--- config.mk ---
export PLATFORM = ihp-sg13g2
export DESIGN_NAME = wisc_instr_encoder
export DESIGN_NICKNAME = d
export VERILOG_FILES = /design/src/rtl/wisc_instr_encoder.sv
export SDC_FILE = /design/constraint.sdc
export NUM_CORES = 1
export LEC_CHECK = 0
export CAP_MARGIN = 30
export CORE_ASPECT_RATIO = 1.2
export CORE_MARGIN = 20
export CORE_UTILIZATION = 40
export DETAILED_ROUTE_END_ITERATION = 8
export DONT_BUFFER_PORTS = 1
export PLACE_DENSITY = 0.59
export SYNTH_ARGS = -nofsm -noshare
export SYNTH_HDL_FRONTEND = slang
export SYNTH_SLANG_ARGS = --single-unit
--- constraint.sdc ---
create_clock -name clk -period 2.1 [get_ports clk]
set_clock_uncertainty 0.2 [all_clocks]
set_input_delay 0.21 -clock clk [delete_from_list [all_inputs] [get_ports clk]]
set_output_delay 0.21 -clock clk [all_outputs]
set_load 0.02 [all_outputs]
--- src/rtl/wisc_instr_encoder.sv ---
// wisc_instr_encoder
//   Packs decoded WISC-S25 instruction requests into 16-bit words, buffers
//   them in a small FIFO and writes them to consecutive even addresses of
//   instruction memory. Used by the boot/test loader before the core runs.
//
// Ports
//   clk, rst_n          rising-edge clock, asynchronous active-low reset
//   start               begin a program load (honoured in IDLE or DONE only)
//   in_valid/in_ready   request handshake; in_op/rd/rs/rt/imm/cond = fields
//   mem_addr/mem_wdata  write address / encoded word (wdata is 0 when idle)
//   mem_we/mem_ready    memory write handshake
//   enc_err             one-cycle pulse after an illegal request is dropped
//   addr_wrap           sticky: write address wrapped past the top
//   busy/done           state is LOAD or DRAIN / state is DONE
//   dbg_state           current FSM state (IDLE=0, LOAD=1, DRAIN=2, DONE=3)
//
// Handshakes: a transfer happens on a rising edge where valid & ready are
// both high. Once mem_we is raised, mem_addr and mem_wdata hold until
// mem_ready accepts the word; in_ready never depends on a same-cycle pop.
module wisc_instr_encoder #(
    parameter int ADDR_W     = 16,
    parameter int FIFO_DEPTH = 4,
    parameter int BASE_ADDR  = 0
) (
    input  logic              clk,
    input  logic              rst_n,
    input  logic              start,
    input  logic              in_valid,
    output logic              in_ready,
    input  logic [3:0]        in_op,
    input  logic [3:0]        in_rd,
    input  logic [3:0]        in_rs,
    input  logic [3:0]        in_rt,
    input  logic [8:0]        in_imm,
    input  logic [2:0]        in_cond,
    output logic [ADDR_W-1:0] mem_addr,
    output logic [15:0]       mem_wdata,
    output logic              mem_we,
    input  logic              mem_ready,
    output logic              enc_err,
    output logic              addr_wrap,
    output logic              busy,
    output logic              done,
    output logic [1:0]        dbg_state
);

    localparam int PTR_W = $clog2(FIFO_DEPTH);
    localparam int CNT_W = PTR_W + 1;
    localparam logic [ADDR_W-1:0] ADDR_LAST = {{(ADDR_W-1){1'b1}}, 1'b0};

    typedef enum logic [1:0] {S_IDLE, S_LOAD, S_DRAIN, S_DONE} state_t;

    state_t             state_q, state_d;
    logic [ADDR_W-1:0]  addr_q, addr_d;
    logic               wrap_q, wrap_d;
    logic               enc_err_q;
    logic [15:0]        fifo_q [FIFO_DEPTH];
    logic [PTR_W-1:0]   wr_ptr_q, rd_ptr_q;
    logic [CNT_W-1:0]   count_q, count_d;

    logic        enc_legal;
    logic [15:0] enc_word;
    logic        fifo_full, fifo_empty;
    logic        accept, push, pop, start_load;

    // Encoder: the inverse of the core's control decoder.
    always_comb begin
        enc_legal = 1'b1;
        enc_word  = 16'h0000;
        case (in_op)
            4'b0000, 4'b0001, 4'b0010, 4'b0011, 4'b0111:
                enc_word = {in_op, in_rd, in_rs, in_rt};
            4'b0100, 4'b0101, 4'b0110: begin
                enc_word  = {in_op, in_rd, in_rs, in_imm[3:0]};
                enc_legal = (in_imm[8:4] == 5'b0);
            end
            4'b1000, 4'b1001: begin
                // Word offset: must be even and fit a 5-bit signed byte offset.
                enc_word  = {in_op, in_rd, in_rs, in_imm[4:1]};
                enc_legal = !in_imm[0] && (in_imm[8:5] == {4{in_imm[4]}});
            end
            4'b1010, 4'b1011: begin
                enc_word  = {in_op, in_rd, in_imm[7:0]};
                enc_legal = !in_imm[8];
            end
            4'b1100: enc_word = {in_op, in_cond, in_imm};
            4'b1101: enc_word = {in_op, in_cond, 1'b0, in_rs, 4'b0000};
            4'b1110: enc_word = {in_op, in_rd, 8'h00};
            default: enc_word = 16'hF000;
        endcase
    end

    assign fifo_full  = (count_q == CNT_W'(FIFO_DEPTH));
    assign fifo_empty = (count_q == '0);

    assign in_ready   = (state_q == S_LOAD) && !fifo_full;
    assign accept     = in_valid && in_ready;
    assign push       = accept && enc_legal;
    assign mem_we     = ((state_q == S_LOAD) || (state_q == S_DRAIN)) && !fifo_empty;
    assign pop        = mem_we && mem_ready;
    assign start_load = start && ((state_q == S_IDLE) || (state_q == S_DONE));

    always_comb begin
        count_d = count_q;
        case ({push, pop})
            2'b10:   count_d = count_q + CNT_W'(1);
            2'b01:   count_d = count_q - CNT_W'(1);
            default: count_d = count_q;
        endcase
    end

    always_comb begin
        state_d = state_q;
        addr_d  = addr_q;
        wrap_d  = wrap_q;
        case (state_q)
            S_IDLE, S_DONE: if (start) state_d = S_LOAD;
            S_LOAD:         if (accept && (in_op == 4'hF)) state_d = S_DRAIN;
            // Leave as soon as the last word is accepted so done follows it directly.
            S_DRAIN:        if (count_d == '0) state_d = S_DONE;
            default:        state_d = S_IDLE;
        endcase
        if (start_load) begin
            addr_d = ADDR_W'(BASE_ADDR);
            wrap_d = 1'b0;
        end else if (pop) begin
            addr_d = addr_q + ADDR_W'(2);
            if (addr_q == ADDR_LAST) wrap_d = 1'b1;
        end
    end

    always_ff @(posedge clk or negedge rst_n) begin
        if (!rst_n) begin
            state_q   <= S_IDLE;
            addr_q    <= ADDR_W'(BASE_ADDR);
            wrap_q    <= 1'b0;
            enc_err_q <= 1'b0;
            wr_ptr_q  <= '0;
            rd_ptr_q  <= '0;
            count_q   <= '0;
        end else begin
            state_q   <= state_d;
            addr_q    <= addr_d;
            wrap_q    <= wrap_d;
            enc_err_q <= accept && !enc_legal;
            count_q   <= count_d;
            if (push) wr_ptr_q <= wr_ptr_q + PTR_W'(1);
            if (pop)  rd_ptr_q <= rd_ptr_q + PTR_W'(1);
        end
    end

    // Storage needs no reset: the pointers and count define what is valid.
    always_ff @(posedge clk) begin
        if (push) fifo_q[wr_ptr_q] <= enc_word;
    end

    assign mem_addr  = addr_q;
    assign mem_wdata = mem_we ? fifo_q[rd_ptr_q] : 16'h0000;
    assign enc_err   = enc_err_q;
    assign addr_wrap = wrap_q;
    assign busy      = (state_q == S_LOAD) || (state_q == S_DRAIN);
    assign done      = (state_q == S_DONE);
    assign dbg_state = state_q;

endmodule

After elaboration in Yosys (flattened, before gate mapping)

Memories as Yosys holds them, arrays and structs flattened.
Index checks and enable logic that the tools add are counted.

Reduce and logical (&&, ||, !) cells: 30
Add/subtract/negate cells: 5
Eq/ne operators: 26
Mux-type cells: 15

Operator list:

| operator                                                                 | count |
|---|---|
| 16-bit one-hot mux with 7 select lines                                   | 1 |
| 16-bit 2-to-1 mux                                                        | 3 |
| 4-bit == test (second input constant)                                    | 8 |
| 16-bit by 2-bit adder with 16-bit output (second input constant)         | 1 |
| 16-bit == test (second input constant)                                   | 1 |
| 4-bit by 3-bit == test with 1-bit output (second input constant)         | 4 |
| 1-bit logical AND                                                        | 9 |
| 4-bit by 2-bit == test with 1-bit output (second input constant)         | 2 |
| 2-bit == test (second input constant)                                    | 3 |
| 3-bit zero test                                                          | 2 |
| 2-bit 2-to-1 mux                                                         | 3 |
| 2-bit one-hot mux with 3 select lines                                    | 1 |
| 3-bit one-hot mux with 2 select lines                                    | 1 |
| 2-bit OR reduction                                                       | 3 |
| 1-bit zero test                                                          | 5 |
| 5-bit zero test                                                          | 1 |
| 1-bit 2-to-1 mux                                                         | 5 |
| 5-bit OR reduction                                                       | 1 |
| 2-bit by 1-bit adder with 2-bit output (second input constant)           | 2 |
| 2-bit by 1-bit == test with 1-bit output (second input constant)         | 2 |
| 4-bit by 1-bit == test with 1-bit output (second input constant)         | 1 |
| 4-bit == test                                                            | 1 |
| 4-bit zero test                                                          | 1 |
| 2-bit by 1-bit inequality test with 1-bit output (second input constant) | 2 |
| other kinds (11)                                                         | 13 |

Memories: 1
Output and inout bits: 40
Bits in registers: 27
Input bits: 33
Bits in writable memories: 64

Memories:

| name   | words | width | rd ports | clocked after memory_dff | wr ports | RTL line | source |
|---|---|---|---|---|---|---|---|
| fifo_q | 4     | 16    | 1        | 0                        | 1        | 57       | `logic [15:0] fifo_q [FIFO_DEPTH];` |

Logic depth before layout (Yosys ltp)

Word-level depth: 10
Gate-level depth with buffers: 10
Depth with buffers taken out: 6

Least setup slack after synthesis

OpenSTA, ideal clock, no wires.

Path type: reg-to-reg
Start: register state_q[0], in the netlist dbg_state[0]
End: memory fifo_q[1][13]
Cell stages (with the launch flop): 11
Setup time: 122 ps
Data arrival time: 1314 ps
Setup slack: 464 ps
Buffers on the path: 4
Clock period less this slack: 1636 ps
Path through: dfrbpq_1 -> buf_8 -> nand2b_1 -> a21oi_1 -> and2_1 -> o21ai_1 -> buf_4 -> nor3_2 -> buf_8 -> buf_8 -> mux2_1

Longest elaborated chain between the ends: 6

Ends and longest elaborated chain:

| item                                     | RTL line | source |
|---|---|---|
| from (decl)                              | 53       | `state_t state_q, state_d;` |
| from (signal assigned)                   | 142      | `state_q <= state_d;` |
| 2-bit by 1-bit == test with 1-bit output | 96       | `assign in_ready = (state_q == S_LOAD) && !fifo_full;` |
| 1-bit logical AND                        | 96       |  |
| via in_ready                             | 29       | `output logic in_ready,` |
| 1-bit logical AND                        | 97       | `assign accept = in_valid && in_ready;` |
| 1-bit logical AND                        | 98       | `assign push = accept && enc_legal;` |
| 1-bit 2-to-1 mux                         | 154      | `if (push) fifo_q[wr_ptr_q] <= enc_word;` |
| 1-bit 2-to-1 mux (not written as such)   | 154      |  |
| to (decl)                                | 57       |  |

The timed path passes the listed nets, and every way through them passes these cells.

Worst setup path after layout

Start: input in_op[3]
End: memory fifo_q[0][1]

Longest elaborated chain between the ends: 6
Elaborated cells on any way between the ends: 24
Classes of those cells: 14 x eq/ne; 4 x mux; 6 x reduce/logical

Ends and longest elaborated chain:

| item                                                                             | RTL line | source |
|---|---|---|
| from (decl)                                                                      | 30       | `input logic [3:0] in_op,` |
| 4-bit by 3-bit == test with 1-bit output / 4-bit == test (equally long branches) | 70       | `case (in_op)` |
| 3-bit OR reduction / 2-bit OR reduction (equally long branches)                  | 70       |  |
| 1-bit one-hot mux with 3 select lines                                            | 70       |  |
| 1-bit logical AND                                                                | 98       |  |
| 1-bit 2-to-1 mux                                                                 | 154      |  |
| 1-bit 2-to-1 mux (not written as such)                                           | 154      |  |

Several ways; a longest one is shown, not always the timed one.

==> metrics.md <==
| Metric | Value |
|---|---|
| Clk slew on worst S/H paths | `roughly 30 ps` |
| Max rail drop VDD | `about 0.019 V` |
| Max Root-Sink Buffers | `2` |
| # diodes | `0` |
| Vias in the first global route | `3,050` |
| Crit path max-delay family | `buffers and inverters` |
| Prevailing post-synth register cell | `dfrbpq_1` |
| Buffers on Ports | `0` |
| Number of max-cap violations | `0` |
| R2R Path End | `fifo_q[0][1]` |
| Synth unique cells | `33` |
| Part of the cycle the worst path needs | `96.4%` |
| Multi-input logic area | `0.00340 sq mm` |
| Outcome | `complete, but fails checks` |
| Final #Nets | `506` |
| YS warnings | `1` |
| Tapcells | `0` |
| Pwr Total | `approximately 7 mW` |
| CP max-delay cell | `dlygate4sd3_1` |
| Routed wire length | `14.7 mm` |
| Worst setup SP type | `input pin` |
| Vias | `2,801` |
| DPL Wire Length | `approximately 11 mm` |
| Fillers | `1,155` |
| Kind of end point of the critical path | `register` |
| Final setup violation count | `0` |
| FF+latch count, synth | `90` |
| HP Class | `in2reg` |
| Worst-path maximum fanout | `7` |
| Max-fanout violation count | `1` |
| Worst R2R Start | `dbg_state[0]` |
| Worst-margin pin slew | `between 300 and 400 ps` |
| Share of layout cells above drive strength 1 | `6.29%` |
| Routed Antenna Nets | `0` |
| Leakage Power | `730 nW` |
| Critical Path AT | `2000 ps` |
| Syn_area_per_cell | `21.8 sq um` |
| Setup total negative slack | `0 ps` |
| Final count of pins violating max slew | `0` |
| Clock sink count | `90` |
| RSZ-0062 raised after global routing | `yes` |
| Root buf cell | `buf_8` |
| Fin cells | `477` |
| Tmin final | `2030 ps` |
| Seq/Total Area, Yosys | `a little over half` |
| Initial antenna violation count | `0` |
| Syn Inst Count | `380` |
| Total global routing overflow | `0` |
| Die Span Y | `198 microns` |
| First-pass GRT wire length | `22.1 mm` |
| Buf/Inv on CP | `2` |
| CP Depth | `8` |
| Failing checks | `fanout limit` |
| H-tree Lvls | `4` |
| Initial DRC Count | `116` |
| DRT Pass-1 Iters | `4` |
| Initial Util | `40.9%` |
| Area delta synth->final | `15.4%` |
| Die ar. | `about 0.034 sq mm` |
| End point of the critical path | `fifo_q[0][1]` |
| Worst Setup SP | `in_op[3]` |
| Clock latency on the worst-skew pair | `approximately 290 ps` |
| DP Area | `approximately 0.0086 sq mm` |
| Register-to-Register Path Depth | `7` |
| CP required | `2070 ps` |
| Final Wtd Congestion | `0.519` |
| Core ar. | `0.0203 sq mm` |
| Post-DR vias/cell | `5.87` |
| Power per cell area | `727 mW/mm^2` |
| Routed WL per cell | `30.7 microns` |
| Largest net degree at the start of global routing | `27` |
| Setup Buffers After CTS | `0` |
| I/O pins | `73` |
| WHS | `10.5 ps` |
| Sequential cell area | `0.00441 sq mm` |
| Die width | `172 microns` |
| DR DRC count | `0` |
| Critical path class | `in2reg` |
| Crit path largest cell delay | `450 ps` |
| Number of buffers created by CTS | `17` |
| Hold Vio Cnt, Final | `0` |
| Row count | `~40` |
| Post-Syn Area | `0.00830 sq mm` |
| Fin area | `around 0.0096 sq mm` |
| Relative slew margins | `86.9%` |
| Gr usage total | `6.04%` |
| TritonCTS clock tree | `done` |
| R2R setup slack | `320 ps` |
| Placed cell count | `437` |
| Worst path cell trace | `dlygate4sd3_1 > nor2b_2 > nand3_1 > a221oi_1 > o21ai_1 > nor3_2 > buf_1 > mux2_1` |
| Fmax | `494 MHz` |
-- per-stage QoR --
| step | util (%) | worst slack [ps] |
|---|---|---|
| 2_1_floorplan | - | 464 |
| 3_3_place_gp | 42.1 | 319 |
| 3_5_place_dp | 42.1 | 286 |
| 4_1_cts | 47.0 | 78.7 |
| 5_1_grt | 47.2 | -50.1 |
| 6_report | 47.2 | 74.7 |
-- cell usage after synthesis, types with 8 or more instances --
cell type | count | area share [%]
nor2_1 | 26 | 2.3
dfrbpq_1 | 90 | 53
xnor2_1 | 14 | 2.4
o21ai_1 | 15 | 1.6
mux4_1 | 16 | 7.3
buf_8 | 9 | 2.6
nand2_1 | 15 | 1.3
inv_1 | 19 | 1.2
mux2_1 | 65 | 14
nand2b_1 | 8 | 0.87
buf_1 | 13 | 1.1
nor3_1 | 8 | 0.87
and2_1 | 24 | 2.6
-- cells by family after synthesis --
logic type	after synthesis	synth area share [%]
AO/OA/AOI/OAI	31	3.87
other	2	0.175
XOR/XNOR	20	3.50
AND/OR/NAND/NOR	110	12.0
buffers and inverters	46	5.75
flip-flops	90	53.1
multiplexers	81	21.6
-- where the power goes --
part,internal [mW],switching (mW)
Clock,1.15,0.517
Sequential,3.29,0.354
Combinational,0.949,0.706
Total,5.39,1.58
-- worst min path at each step --
stage                              from            end  cells past startpoint
after detailed placement   fifo_q[0][9]   fifo_q[0][9]                      1
after floorplan            fifo_q[1][0]   fifo_q[1][0]                      1
after global routing          in_imm[4]   fifo_q[1][3]                      3
after CTS                     in_imm[1]   fifo_q[0][0]                      3
final                          in_rs[2]   fifo_q[0][6]                      3
after global placement    fifo_q[0][14]  fifo_q[0][14]                      1
-- worst reg2reg max path, delay by kind of cell, from the launching register on --
family          cells  stage delay [ps]
simple gates        3              430
flops               1              290
compound gates      2              280
buf+inv             1              250
mux                 1              210
-- layout make-up --
cell class	count	area share [%]
repair buffers	38	4.34
tie cells	65	4.92
clock inverters	6	0.341
inverters	19	1.08
clock buffers	17	7.82
multi-input cells	242	35.5
flip-flops and latches	90	46.0
-- flip-flops by register name, indices dropped and copies added (netlist names) --
signal	cells
count_q	3
wr_ptr_q	2
fifo_q	64
mem_addr	15
rd_ptr_q	2
addr_wrap	1
enc_err	1
dbg_state	2
-- layout by cell type, fill, tap and decap left out, types with 7 or more instances in the layout --
cell type	netlist	layout
nand2b_1	8	8
nand2_1	15	15
nor2b_1	7	7
buf_1	13	19
buf_16	0	16
nand3_1	7	7
tiehi	1	64
mux2_1	65	65
mux4_1	16	16
inv_1	19	25
and2_1	24	24
dlygate4sd3_1	0	13
nor3_1	8	8
dfrbpq_1	90	90
xnor2_1	14	14
nor2_1	26	26
o21ai_1	15	15
-- layer usage --
metal	GRT usage (%)	share of wire (%)	wire length, microns	vias up
Metal1	-	-	-	1521
Metal2	14.3	52	7640	1251
Metal3	10.2	46	6770	29
Metal4	0.120	1.7	252	0
Metal5	0	0	0	-
-- timing repair --
action | in CTS | in global routing
gates resized for setup | 0 | 3
endpoints found under the setup margin | 0 | 33
endpoints found under the hold margin | 59 | 0
hold buffers | 13 | 0
No activity file was read; power rests on OpenSTA's default activity.
